===== src/rtl/instr_fetch_decode.sv =====
// rtl/instr_fetch_decode.sv - PC sequencer, imem handshake, IR and opcode/immediate decode
module instr_fetch_decode #(
    parameter logic [15:0] RESET_PC = 16'h0000,
    parameter logic [15:0] PC_STEP  = 16'd2
) (
    input  logic        clk,
    input  logic        rst_n,
    output logic        imem_req,
    output logic [15:0] imem_addr,
    input  logic        imem_ack,
    input  logic [15:0] imem_rdata,
    input  logic        branch_valid,
    input  logic [15:0] branch_target,
    input  logic        stall,
    output logic        dec_valid,
    output logic [15:0] dec_pc,
    output logic [3:0]  dec_opcode,
    output logic [11:0] dec_field,
    output logic [1:0]  dec_ext_sel,
    output logic [15:0] fetch_count
);

    typedef enum logic [1:0] {
        S_RESET = 2'd0,
        S_FETCH = 2'd1,
        S_VALID = 2'd2
    } state_t;

    state_t      state;
    logic [15:0] pc;
    logic [15:0] ir;

    // Fetch sequencer: branch redirect outranks both the memory ack and the stall hold
    always_ff @(posedge clk or negedge rst_n) begin
        if (!rst_n) begin
            state       <= S_RESET;
            pc          <= RESET_PC;
            ir          <= 16'h0000;
            dec_pc      <= 16'h0000;
            fetch_count <= 16'h0000;
        end else begin
            case (state)
                S_RESET: begin
                    state <= S_FETCH;
                end
                S_FETCH: begin
                    if (branch_valid) begin
                        // Returned data (if any) belongs to the abandoned path
                        pc <= branch_target;
                    end else if (imem_ack) begin
                        ir     <= imem_rdata;
                        dec_pc <= pc;
                        pc     <= pc + PC_STEP;
                        state  <= S_VALID;
                    end
                end
                S_VALID: begin
                    if (branch_valid) begin
                        pc    <= branch_target;
                        state <= S_FETCH;
                        // A stalled instruction is squashed, so it is not counted
                        if (!stall) begin
                            fetch_count <= fetch_count + 16'd1;
                        end
                    end else if (!stall) begin
                        fetch_count <= fetch_count + 16'd1;
                        state       <= S_FETCH;
                    end
                end
                default: begin
                    state <= S_RESET;
                end
            endcase
        end
    end

    // Handshake outputs come from registered state only, so reset drops them asynchronously
    assign imem_req   = (state == S_FETCH);
    assign dec_valid  = (state == S_VALID);
    assign imem_addr  = pc;
    assign dec_opcode = ir[15:12];
    assign dec_field  = ir[11:0];

    // Extend-select for the sign-extension stage, chosen by opcode group
    always_comb begin
        dec_ext_sel = 2'b10;
        case (ir[15:12])
            4'h0, 4'h1, 4'h2, 4'h3,
            4'h4, 4'h5, 4'h6, 4'h7: dec_ext_sel = 2'b10;
            4'h8, 4'h9, 4'hA, 4'hB: dec_ext_sel = 2'b01;
            4'hC:                   dec_ext_sel = 2'b11;
            default:                dec_ext_sel = 2'b00;
        endcase
    end

endmodule


===== config.mk =====
export PLATFORM = asap7
export DESIGN_NAME = instr_fetch_decode
export DESIGN_NICKNAME = d
export VERILOG_FILES = /design/src/rtl/instr_fetch_decode.sv
export SDC_FILE = /design/constraint.sdc
export NUM_CORES = 1
export LEC_CHECK = 0
export ABC_AREA = 0
export ABC_CLOCK_PERIOD_IN_PS = 730
export BUFFER_PORTS_ARGS = -buffer_cell BUFx2_ASAP7_75t_R
export CORE_MARGIN = 1
export CORE_UTILIZATION = 58
export CORNER = TC
export DETAILED_ROUTE_END_ITERATION = 10
export GPL_ROUTABILITY_DRIVEN = 0
export GPL_TIMING_DRIVEN = 0
export HOLD_SLACK_MARGIN = 15.0
export PLACE_DENSITY = 0.91
export SKIP_LAST_GASP = 1
export SLEW_MARGIN = 0
export SYNTH_ARGS = -nofsm -noshare
export SYNTH_HDL_FRONTEND = slang
export SYNTH_SLANG_ARGS = --single-unit

===== constraint.sdc =====
# times in ps, capacitances in fF
create_clock -name clk -period 730 [get_ports clk]
set_input_delay 36.5 -clock clk [delete_from_list [all_inputs] [get_ports clk]]
set_output_delay 36.5 -clock clk [all_outputs]
set_load 1 [all_outputs]

After elaboration in Yosys (flattened, before gate mapping). Memories as Yosys holds them, arrays and structs flattened. Index checks and enable logic that the tools add are counted.

Word-level logic and storage cells: 32. Input bits: 37. Bits in read-only memories: 32. Memories: 1. Bits in registers: 66. Bits in writable memories: 0. Bits in latches: 0.

Multipliers: 0. $lt $le $gt $ge: 0. Muxes and demuxes: 9. Reduce and logical (&&, ||, !) cells: 6. Equality and inequality tests: 7. Divide/modulo/power cells: 0. Bitwise gates (word level): 2. $add $sub $neg: 2. Shifts and indexed selects: 0.

Memories: (name not given) (depth 16, width 2, read ports 1, clocked after Yosys merged registers in 0, write ports 0, RTL line 87) `case (ir[15:12])`.

Operator list (count): $mux 16 (3); $pmux 16 s2 (1); $add 16x1->16 const B (1); $add 16x2->16 const B (1); $reduce_and 3->1 (3); $mux 2 (4); $pmux 2 s3 (1); $ne 2x2->1 const B (2); $ne 3x1->1 const B (1); $ne 3x3->1 const B (1); $eq 2x1->1 const B (1); $eq 2x2->1 const B (1); $logic_not 2->1 (1); $ne 2x1->1 const B (1); $not 1->1 (2); $reduce_and 2->1 (1); $reduce_bool 2->1 (1).

Depth between registers and ports, before layout. Gate-level depths: netlist of run 1.

Word-level depth: 4. Mapped depth: 7. Gate-level depth less buffers: 5.

Least setup slack after synthesis of run 1. OpenSTA, ideal clock, no wires.

Path type: register to register. Start point: reg pc[3], in the netlist imem_addr[3]. End point: reg pc[12], in the netlist imem_addr[12]. Clock period less this slack: 313.4 ps. Path slack: 416.6 ps. Cell stages (with the launch flop): 7. Data arrival time: 285.9 ps. Required time: 702.4 ps. Setup time: 27.6 ps. Path through: DFFASRHQNx1 -> OR4x1 -> OR5x1 -> BUFx6f -> OR4x1 -> AO21x1 -> AOI22x1.

Word-level cells in the longest chain between the ends: 4.

Ends and longest elaborated chain: from (decl) (RTL line 30) `logic [15:0] pc;`; from (signal assigned) (RTL line 49) `pc <= branch_target;`; from (signal assigned) (RTL line 53) `pc <= pc + PC_STEP;`; from (signal assigned) (RTL line 59) `pc <= branch_target;`; $add 16x2->16 (RTL line 53); $mux 16 (RTL line 50) `end else if (imem_ack) begin`; $mux 16 (RTL line 47) `if (branch_valid) begin`; $pmux 16 s2 (RTL line 42) `case (state)`.

Every way passes these cells. The select of a mux whose other input is x is not followed. A chain may end at the register's enable or synchronous reset.

Worst setup path in the final report of run 1. Same ends and word-level chain as after synthesis.

==> summary.md, run 1 <==
| Metric | Value |
|---|---|
| Initial Util | 0.5989 |
| R2R cell count | 6 |
| CTS buffer count | 9 |
| R2R Setup Slk | 398 ps |
| Worst setup SP type | flop |
| Tot Pwr | 0.3529 mW |
| Ranking of synthesized cells by area | DFFASRHQNx1 51%, AO21x1 6.1%, INVx1 6.1% |
| Cell area after synthesis | 48.70 sq um |
| Reg clk slew, reported paths | 31 ps |
| Antenna viol nets, final | 0 |
| Die Span Y | 11.16 um |
| Worst Path Max Fanout | 10 |
| Cells after Synth | approximately 340 |
| Simple-gate share of the synthesized area | 0.1578 |
| Initial DRC count | 116 |
| Final setup viols | 0 |
| P&R area growth vs syn | 35.66% |
| Fraction of layout cells with a size suffix above 1 | 0.4472 |
| Compound-gate portion of the synthesized area | 0.1946 |
| Launching point of the worst reg2reg path | imem_addr[3] |
| PortBufs | 104 |
| Drt total wl | between 1000 and 1500 um |
| # Post-CTS Setup Buffers | 0 |
| Area leader, netlist | DFFASRHQNx1 |
| Leak | 45.10 nW |
| Number of max-cap violations | 0 |
| Slew Limit Headroom | 0.7542 |
| Design Area, Final | about 66 sq um |
| Slew @ Worst Pin | 78.65 ps |
| WL/cell | 1.765 um |
| F_max | 3.011 GHz |
| Worst min path class | in2reg |
| Setup TNS | 0 ps |
| Skew-Pair Late Insertion Delay | roughly 62 ps |
| Clock sink count | 66 |
| Yosys cell types | 27 |
| Worst Clk Skew | 6.033 ps |
| Synthesized area per cell | roughly 0.14 sq um |
| Total track usage | 0.1093 |
| Power per cell area | 5343 nW/um^2 |
| H-tree depth | 3 |
| Synth Warn # | 1 |
| Worst VDD drop | 1.880 mV |
| Post-route clock period utilization | 0.4549 |
| IO Pins | 105 |
| Unrepaired setup endpoints after global routing | false |
| Setup crit start | imem_addr[3] |
| # diodes | 0 |
| Number of global-route vias before repair | 3846 |
| RR Endpoint | imem_addr[12] |
| Area share of fa/ha/maj cells after synthesis | 0 |
| Largest family of logic cells by synthesized area | compound AO/OA/AOI/OAI gates |
| First-pass GRT wire length | 1767 um |
| Congestion Overflow GR | 0 |
| Root buf cell | BUFx2 |
| CP endpoint kind | flop |
| Final Util | 0.8124 |
| Drc violations | 0 |
| DIE AREA | 124.6 sq um |
| Outcome | complete, no violations |
| Vias | 4016 |
| CTS tree | done |
| Horiz. Die Dim | around 11 um |
| Yosys top cell area share | 0.5138 |
| Via-to-Cell Ratio | 6.334 |
| CP Capture Point | imem_addr[12] |
| Critical Path RT | between 700 and 800 ps |
| Fin Hold WS | 19.68 ps |
| Final Hold Viols | 0 |
| Arr. time, crit path | about 370 ps |
| First-pass iteration count of the detailed router | 3 |
| Core ar. | 81.31 sq um |
| Row cnt | 33 |
| HPWL after detailed placement | 792.8 um |
| Min Clock Period, post-route | 332.1 ps |
| Placed Area | 61.05 sq um |
| Crit Path Category | reg2reg |
| Post-CTS Resized | 0 |
| Clock buffer depth | 2 |
| Nets | 601 |
| Final Max Slew Viols | 0 |
| Synthesized flop and latch total | between 60 and 70 |
| Largest net degree at the start of global routing | 67 |
| Register area share after synthesis | 0.5138 |
| XOR/XNOR share of the synthesized area | 0.04611 |
## worst max-delay path, cell delays in order, from the launching register on
cell         delay, ps
DFFASRHQNx1         83
OR4x1               61
OR5x1               57
BUFx6f              26
OR4x1               44
AO21x1              27
AOI22x1             14
## cells by family (layout without fill, tap and decap cells)
family	Yosys count	after routing
AO/OA/AOI/OAI	90	90
XOR/XNOR	14	14
buffers and inverters	84	248
flip-flops	66	66
other	1	66
AND/OR/NAND/NOR	84	84
## sequential cells by signal, summed over array words and instances, names as in the netlist
signal       cells
ir              16
dec_pc          16
state            2
imem_addr       16
fetch_count     16
## metal layers
metal  global-route usage  routed length (um)
M7                      0                   0
M6                      0                   0
M5                0.04012                  56
M4                0.03734                 139
M3                 0.2312                 585
M2                 0.2259                 336
## cells in the final DEF, fill, tap and decap left out, drive strengths merged
cell type / count
AOI22: 6
OA21: 26
NOR2: 5
AND3: 4
OR4: 8
AO21: 34
OR2: 9
XNOR2: 14
OAI22: 4
TIEHI: 66
NAND2: 20
AND2: 21
OR3: 12
AO32: 3
OA211: 3
BUF: 178
OR5: 4
AO22: 3
DFFASRHQN: 66
OAI21: 8
AOI21: 3
AND4: 1
INV: 70
## stage by stage
stage,setup slack (ps),instances
after floorplan,416.6,404
after global placement,406.8,574
after detailed placement,405.3,574
after CTS,404.3,627
after global routing,396.6,634
final,397.9,634
## worst min-delay path by stage
stage            startpoint        end  slack, ps  depth (start not counted)
6_report       branch_valid   state[1]         20                          3
3_3_place_gp      dec_pc[1]  dec_pc[1]         58                          1
3_5_place_dp      dec_pc[1]  dec_pc[1]         59                          1
2_1_floorplan         rst_n  dec_pc[0]         15                          0
5_1_grt        branch_valid   state[1]         17                          3
4_1_cts               stall   state[1]         16                          3
## what timing repair did
action	CTS	global route
endpoints found under the hold margin	32	19
endpoints found under the setup margin	0	0
hold buffers	38	5
## cell usage after synthesis
master        n
OR5x1         4
NAND2x1      20
BUFx6f        1
OAI21x1       8
BUFx2        14
AOI22x1       6
BUFx3         1
INVx1        68
OR2x2         8
OR3x1        12
AO22x1        2
AO21x1       34
AO22x2        1
AOI21x1       3
OR4x1         8
AND4x1        1
NOR2x1        5
TIEHIx1       1
AO32x1        3
DFFASRHQNx1  66
AND3x1        4
XNOR2x2      14
AND2x2       21
OAI22x1       4
OA21x2       26
OR2x6         1
OA211x2       3
## report_power, final
| group | internal [mW] | switching, mW |
|---|---|---|
| clock | 0.0252 | 0.0361 |
| sequential | 0.134 | 0.0205 |
| combinational | 0.0711 | 0.0659 |
| total | 0.230 | 0.122 |
## final cells by class
class / count / area [sq um]
Fill cell: 359 / 15.25
Clock inverter: 2 / 0.1458
Buffer: 16 / 1.254
Tap cell: 66 / 1.925
Clock buffer: 13 / 1.152
Tie cell: 66 / 2.887
Timing Repair Buffer: 149 / 11.30
Sequential cell: 66 / 25.02
Inverter: 68 / 2.974
Multi-Input combinational cell: 188 / 19.41
Power figures use the tool's default switching activity.
==> run 2: changes to the inputs <==
Settings changed: ABC_CLOCK_PERIOD_IN_PS 730 to 292, CORE_UTILIZATION 58 to 48, PLACE_DENSITY 0.91 to 0.82.
Clock period 730 ps to 292 ps, I/O delays scaled along.
==> run 2 against run 1 <==
  * Largest power group is now combinational logic
  * Power grew to 2.7 times the previous value
  * Critical endpoint is now fetch_count[14]
  * Maximum frequency increased by 12%
  * Sequential power up 150%
  * Cell count is 13% higher
  * The flow now finishes with violations (negative setup slack)
  * Critical path type unchanged
  * Clock power increased to 3.1 times the previous value
  * Largest cell class unchanged
  * Clock skew down 0.26 ps
==> summary.md, run 2 (synthesis gave the netlist of run 1 again) <==
| Metric | Value |
|---|---|
| IO Pins | 105 (unchanged) |
| Routed wl M4 | 114 um (-18%) |
| Setup TNS | -6.932 ps (-6.932 ps) |
| First-pass GRT wire length | 1938 um (+9.7%) |
| Fraction of layout cells with a size suffix above 1 | 0.5132 (+0.06604) |
| Pre-CTS setup slack | -19.51 ps (-424.8 ps) |
| Horiz. Die Dim | 12.07 um (+8.1%) |
| Outcome | complete, but fails checks |
| Slew @ Worst Pin | 72.67 ps (-5.983 ps) |
| Slew Limit Headroom | 0.7729 (+0.01870) |
| Clock buffer depth | 2 (unchanged) |
| Root buf cell | BUFx2 |
| Skew-Pair Late Insertion Delay | 63 ps (about the same) |
| Initial DRC count | 83 (-28%) |
| M3 routed wirelength | 622 um (+6.3%) |
| WL/cell | 1.675 um (-5.1%) |
| CTS buffer count | 9 (unchanged) |
| Reg clk slew, reported paths | 33 ps (+3 ps) |
| Placed Area | 61.34 sq um (+0.48%) |
| Final Util | 0.7217 (-0.09071) |
| # fillers | 492 (+37%) |
| Tot Pwr | 0.9534 mW (+170%) |
| Final Max Slew Viols | 0 (unchanged) |
| Nets | 675 (+12%) |
| R2R Setup Slk | -4 ps (-402 ps) |
| Post-Layout Cell Count | 717 (+13%) |
| Final Hold Viols | 0 (unchanged) |
| First-pass iteration count of the detailed router | 3 (unchanged) |
| Crit Path Category | reg2reg |
| Initial Util | 0.4853 (-0.1136) |
| Fin Hold WS | 21.08 ps (+1.400 ps) |
| PortBufs | 104 (unchanged) |
| Slowest-stage cell, CP | DFFASRHQNx1 |
| Worst VDD drop | 5.847 mV (+210%) |
| Worst path depth | 6 (unchanged) |
| Via-to-Cell Ratio | 6.070 (-4.2%) |
| Die Span Y | 12.07 um (+8.1%) |
| Failing checks | negative setup slack |
| Worst min path class | in2reg |
| Clock sink count | 66 (unchanged) |
| Row cnt | 37 (+12%) |
| Unrepaired setup endpoints after global routing | true |
| # diodes | 0 (unchanged) |
| Drt total wl | 1201 um (+7.3%) |
| Antenna viol nets, final | 0 (unchanged) |
| Critical Path RT | 337 ps (-435 ps) |
| Cells along the critical path | OR2x2 > OR5x1 > OR3x1 > BUFx6f > OR4x1 > XNOR2x2 |
| R2R cell count | 6 (unchanged) |
| Highest routed layer | M5 |
| Setup ws final | -3.585 ps (-401.5 ps) |
| P&R area growth vs syn | 48.71% |
| Min Clock Period, post-route | 295.6 ps (-36.49 ps) |
| Congestion Overflow GR | 0 (unchanged) |
| Power per cell area | 13170 nW/um^2 (+150%) |
| Worst Clk Skew | 5.778 ps (-0.2552 ps) |
| Core ar. | 100.3 sq um (+23%) |
| M2 wire length | 387 um (+15%) |
| Number of max-cap violations | 0 (unchanged) |
| Drc violations | 0 (unchanged) |
| Number of global-route vias before repair | 4251 (+11%) |
| Most frequent cells in the layout | 232 x BUFx2, 67 x INVx1, 66 x DFFASRHQNx1, 66 x TIEHIx1, 34 x AO21x1 |
| Total track usage | 0.1010 (-0.008369) |
| Final setup viols | 3 (+3) |
| Design Area, Final | 72.42 sq um (+9.6%) |
| H-tree depth | 3 (unchanged) |
| Worst Path Max Fanout | 5 (-5) |
| Worst path max stage delay | 67 ps (-15 ps) |
| Critical path buffers and inverters | 1 (unchanged) |
| Arr. time, crit path | 341 ps (-33 ps) |
| CP endpoint kind | flop |
| F_max | 3.383 GHz (+12%) |
| Post-route clock period utilization | 1.012 (+0.5574) |
| Largest net degree at the start of global routing | 67 (unchanged) |
| DIE AREA | 145.7 sq um (+17%) |
| Hold Crit Depth | 6 (+3) |
| CTS tree | done |
| HPWL after detailed placement | 794.9 um (+0.26%) |
| Leak | 52.95 nW (+17%) |
| Vias | 4352 (+8.4%) |
| Commonest non-fill, non-tap cell in the layout | BUFx2 |
| Worst setup SP type | flop |
| Cell family with most CP delay | simple AND/OR/NAND/NOR gates |
| Cell Count Post-Placement | 582 (+1.4%) |
[run 2: timing repair]
item,4_1_cts,5_1_grt
pin swaps,5,4
setup buffers,9,0
hold buffers,98,9
setup endpoints to repair,12,12
resized for setup,1,3
cloned,1,0
hold endpoints to repair,70,41
[run 2: final cells by class]
cell class,count,area [sq um],area share
flip-flops and latches,66,25.02,0.3455
well taps,74,2.158,0.02980
multi-input cells,188,19.41,0.2680
inverters,68,2.989,0.04127
tie cells,66,2.887,0.03986
repair buffers,223,16.83,0.2323
clock inverters,2,0.1604,0.002215
clock buffers,14,1.618,0.02235
plain buffers,16,1.356,0.01872
[run 2: where the power goes]
| group | total, mW | leakage, nW | internal, mW | switching [mW] |
|---|---|---|---|---|
| Combinational | 0.381 | 38.9 | 0.203 | 0.177 |
| Sequential | 0.380 | 11.9 | 0.335 | 0.0450 |
| Clock | 0.193 | 2.19 | 0.0992 | 0.0933 |
[run 2: worst paths after layout]
path                                        start               to
worst max-delay path               fetch_count[0]  fetch_count[14]
worst min-delay path            branch_target[12]    imem_addr[12]
worst max register to register     fetch_count[0]  fetch_count[14]
worst min register to register          dec_pc[1]        dec_pc[1]
max in group asynchronous                   rst_n     imem_addr[9]
min in group asynchronous                   rst_n        dec_pc[4]
[run 2: routing by layer]
layer / global-route usage / up-vias
M7: 0 / -
M6: 0 / 0
M5: 0.04612 / 0
M4: 0.02972 / 88
M3: 0.2188 / 334
M2: 0.2000 / 2305
M1: - / 1625
[run 2: worst reg2reg max path, delay by kind of cell (launching register included)]
kind          cells  stage delay [ps]
buf+inv           1               23
simple gates      4              156
flops             1               67
xor+xnor          1               30
==> run 3: changes to the inputs <==
Settings changed: ABC_CLOCK_PERIOD_IN_PS 292 to 330, CORE_UTILIZATION 48 to 54, PLACE_DENSITY 0.82 to 0.86.
Clock period 292 ps to 330 ps, I/O delays scaled along.
==> run 3 against run 2 <==
  * The run now ends clean
  * Power fell by 15%
  * Setup slack improved by 7.1 ps
  * Maximum frequency fell by 9.5%
  * Clock skew rose by 0.50 ps
  * Combinational power fell by 14%
  * Cell area fell by 3.6%
  * Via count fell by 3.9%
  * Sequential cell count did not move
  * Core utilization rose by 8.3 points
  * Sequential share of layout area rose by 1.3 points
  * Largest power group is now registers
==> summary.md, run 3 (synthesis gave the netlist of run 1 again) <==
| Metric | Value |
|---|---|
| Outcome | complete, no violations |
| Initial Util | 0.5613 (+0.07602) |
| Die Span Y | 11.50 um (-4.8%) |
| Reg clk slew, reported paths | 34 ps (about the same) |
| Cells along the critical path | OR4x1 > OR5x1 > BUFx6f > OR4x1 > AO21x1 > AOI22x1 |
| Final Util | 0.8047 (+0.08297) |
| Critical Path RT | 374 ps (+37 ps) |
| Internal | 0.5351 mW (-16%) |
| IO Pins | 105 (unchanged) |
| Root buf cell | BUFx2 |
| F_max | 3.062 GHz (-9.5%) |
| Leak | 48.85 nW (-7.8%) |
| Skew-Pair Late Insertion Delay | 64 ps (about the same) |
| Flop pwr share | 0.417 (+0.018) |
| Core ar. | 86.75 sq um (-14%) |
| Worst Path Max Fanout | 10 (+5) |
| Row cnt | 34 (-8.1%) |
| Fraction of layout cells with a size suffix above 1 | 0.4944 (-0.01886) |
| Slew @ Worst Pin | 290.0 ps (+217.4 ps) |
| PortBufs | 104 (unchanged) |
| Final setup viols | 0 (-3) |
| Post-Layout Cell Count | 689 (-3.9%) |
| Final Max Slew Viols | 0 (unchanged) |
| CP most frequent cell | OR4x1 |
| NetSw | 0.2787 mW (-12%) |
| Total track usage | 0.1043 (+0.003356) |
| R2R cell count | 6 (unchanged) |
| Number of global-route vias before repair | 3997 (-6.0%) |
| Horiz. Die Dim | 11.50 um (-4.8%) |
| Footprint of the multi-input gates | 19.41 sq um (unchanged) |
| Min Clock Period, post-route | 326.5 ps (+30.95 ps) |
| # diodes | 0 (unchanged) |
| Clock buffer depth | 2 (unchanged) |
| Largest net degree at the start of global routing | 67 (unchanged) |
| Clock power share | 0.183 (-0.019) |
| Worst min path class | in2async |
| Clock sink count | 66 (unchanged) |
| DIE AREA | 132.2 sq um (-9.3%) |
| First-pass GRT wire length | 1806 um (-6.8%) |
| Vias | 4183 (-3.9%) |
| Slowest-stage cell, CP | DFFASRHQNx1 |
| Drc violations | 0 (unchanged) |
| Post-route clock period utilization | 0.9895 (-0.02278) |
| Congestion Overflow GR | 0 (unchanged) |
| Nets | 654 (-3.1%) |
| CTS tree | done |
| Worst VDD drop | 4.182 mV (-28%) |
| CTS buffer count | 9 (unchanged) |
| Crit Path Category | reg2reg |
| Number of max-cap violations | 0 (unchanged) |
| Register area | 25.02 sq um (unchanged) |
| Antenna viol nets, final | 0 (unchanged) |
| Via-to-Cell Ratio | 6.071 (about the same) |
| Commonest non-fill, non-tap cell in the layout | BUFx2 |
| Final Hold Viols | 0 (unchanged) |
| Switch share | 0.3425 (+0.01147) |
| Worst Clk Skew | 6.277 ps (+0.4992 ps) |
| Gate power share | 0.400 (about the same) |
| Worst setup SP type | flop |
| Arr. time, crit path | 371 ps (+30 ps) |
| R2R Setup Slk | 3 ps (+7 ps) |
| CP endpoint kind | flop |
| Most frequent cells in the layout | 219 x BUFx2, 68 x INVx1, 66 x DFFASRHQNx1, 66 x TIEHIx1, 34 x AO21x1 |
| Design Area, Final | 69.81 sq um (-3.6%) |
| Initial DRC count | 110 (+33%) |
| WL/cell | 1.685 um (+0.60%) |
| H-tree depth | 3 (unchanged) |
| Drt total wl | 1161 um (-3.3%) |
| Slew Limit Headroom | 0.09369 (-0.6792) |
| # fillers | 381 (-23%) |
| First-pass iteration count of the detailed router | 4 (+1) |
| Placed Area | 61.10 sq um (-0.38%) |
| Worst path max stage delay | 80 ps (+12 ps) |
| Power per cell area | 11660 nW/um^2 (-11%) |
| HPWL after detailed placement | 775.8 um (-2.4%) |
| Cell Count Post-Placement | 576 (-1.0%) |
| P&R area growth vs syn | 43.35% |
[run 3: changes by cell type in the layout (fill, tap and decap cells not counted), sizes merged]
cell / delta
BUF: -23
INV: +1
[run 3: worst max-delay path, delay by kind of cell, from the launching register on]
| kind | cells | cell delay, ps |
|---|---|---|
| and+or+nand+nor | 3 | 160 |
| AOI/OAI and AO/OA | 2 | 41 |
| buffers and inverters | 1 | 25 |
| DFF | 1 | 80 |
[run 3: power groups by stage]
stage | combinational [mW] | sequential (mW) | clock [mW]
floorplan | 0.187 | 0.340 | 0
global placement | 0.284 | 0.346 | 0
detailed placement | 0.288 | 0.347 | 0
CTS | 0.307 | 0.340 | 0.150
global route | 0.341 | 0.342 | 0.158
finish | 0.326 | 0.339 | 0.149
[run 3: area by class of cell]
type | instances | share of cell area
Sequential cell | 66 | 0.3584
Clock buffer | 12 | 0.01734
Timing Repair Buffer | 202 | 0.2122
Tie cell | 66 | 0.04135
Inverter | 68 | 0.04261
Clock inverter | 3 | 0.003759
Multi-Input combinational cell | 188 | 0.2780
Tap cell | 68 | 0.02840
Buffer | 16 | 0.01796
[run 3: what timing repair did]
item | in CTS | in global routing
hold buffers | 82 | 10
endpoints found under the setup margin | 0 | 4
resized for setup | 0 | 0
hold endpoints to repair | 47 | 10
setup buffers | 0 | 6
[run 3: path summary, 6_finish.rpt]
path	start	endpoint
min reg2reg	dec_pc[1]	dec_pc[1]
max	imem_addr[2]	imem_addr[12]
max reg2reg	imem_addr[2]	imem_addr[12]
max in group asynchronous	rst_n	dec_pc[0]
min in group clk	imem_rdata[3]	ir[3]
min	rst_n	fetch_count[9]
[run 3: through the flow]
stage / TNS (ps) / power, mW / setup slack (ps) / hold WS, ps
6_report: 0 / 0.8139 / 3.466 / 16.55
3_5_place_dp: 0 / 0.6351 / 5.365 / 44.96
4_1_cts: 0 / 0.7963 / 1.375 / 15.28
3_3_place_gp: 0 / 0.6293 / 6.877 / 44.07
5_1_grt: -3.408 / 0.8407 / -3.408 / 15.26
2_1_floorplan: 0 / 0.5269 / 16.59 / -4.663
[run 3: per-layer routing]
metal,wire [um],vias up,GRT usage
M2,371,2197,0.2143
M6,0,0,0
M4,126,75,0.03078
M5,65,0,0.04822
M3,598,329,0.2195
M1,-,1582,-
M7,0,-,0
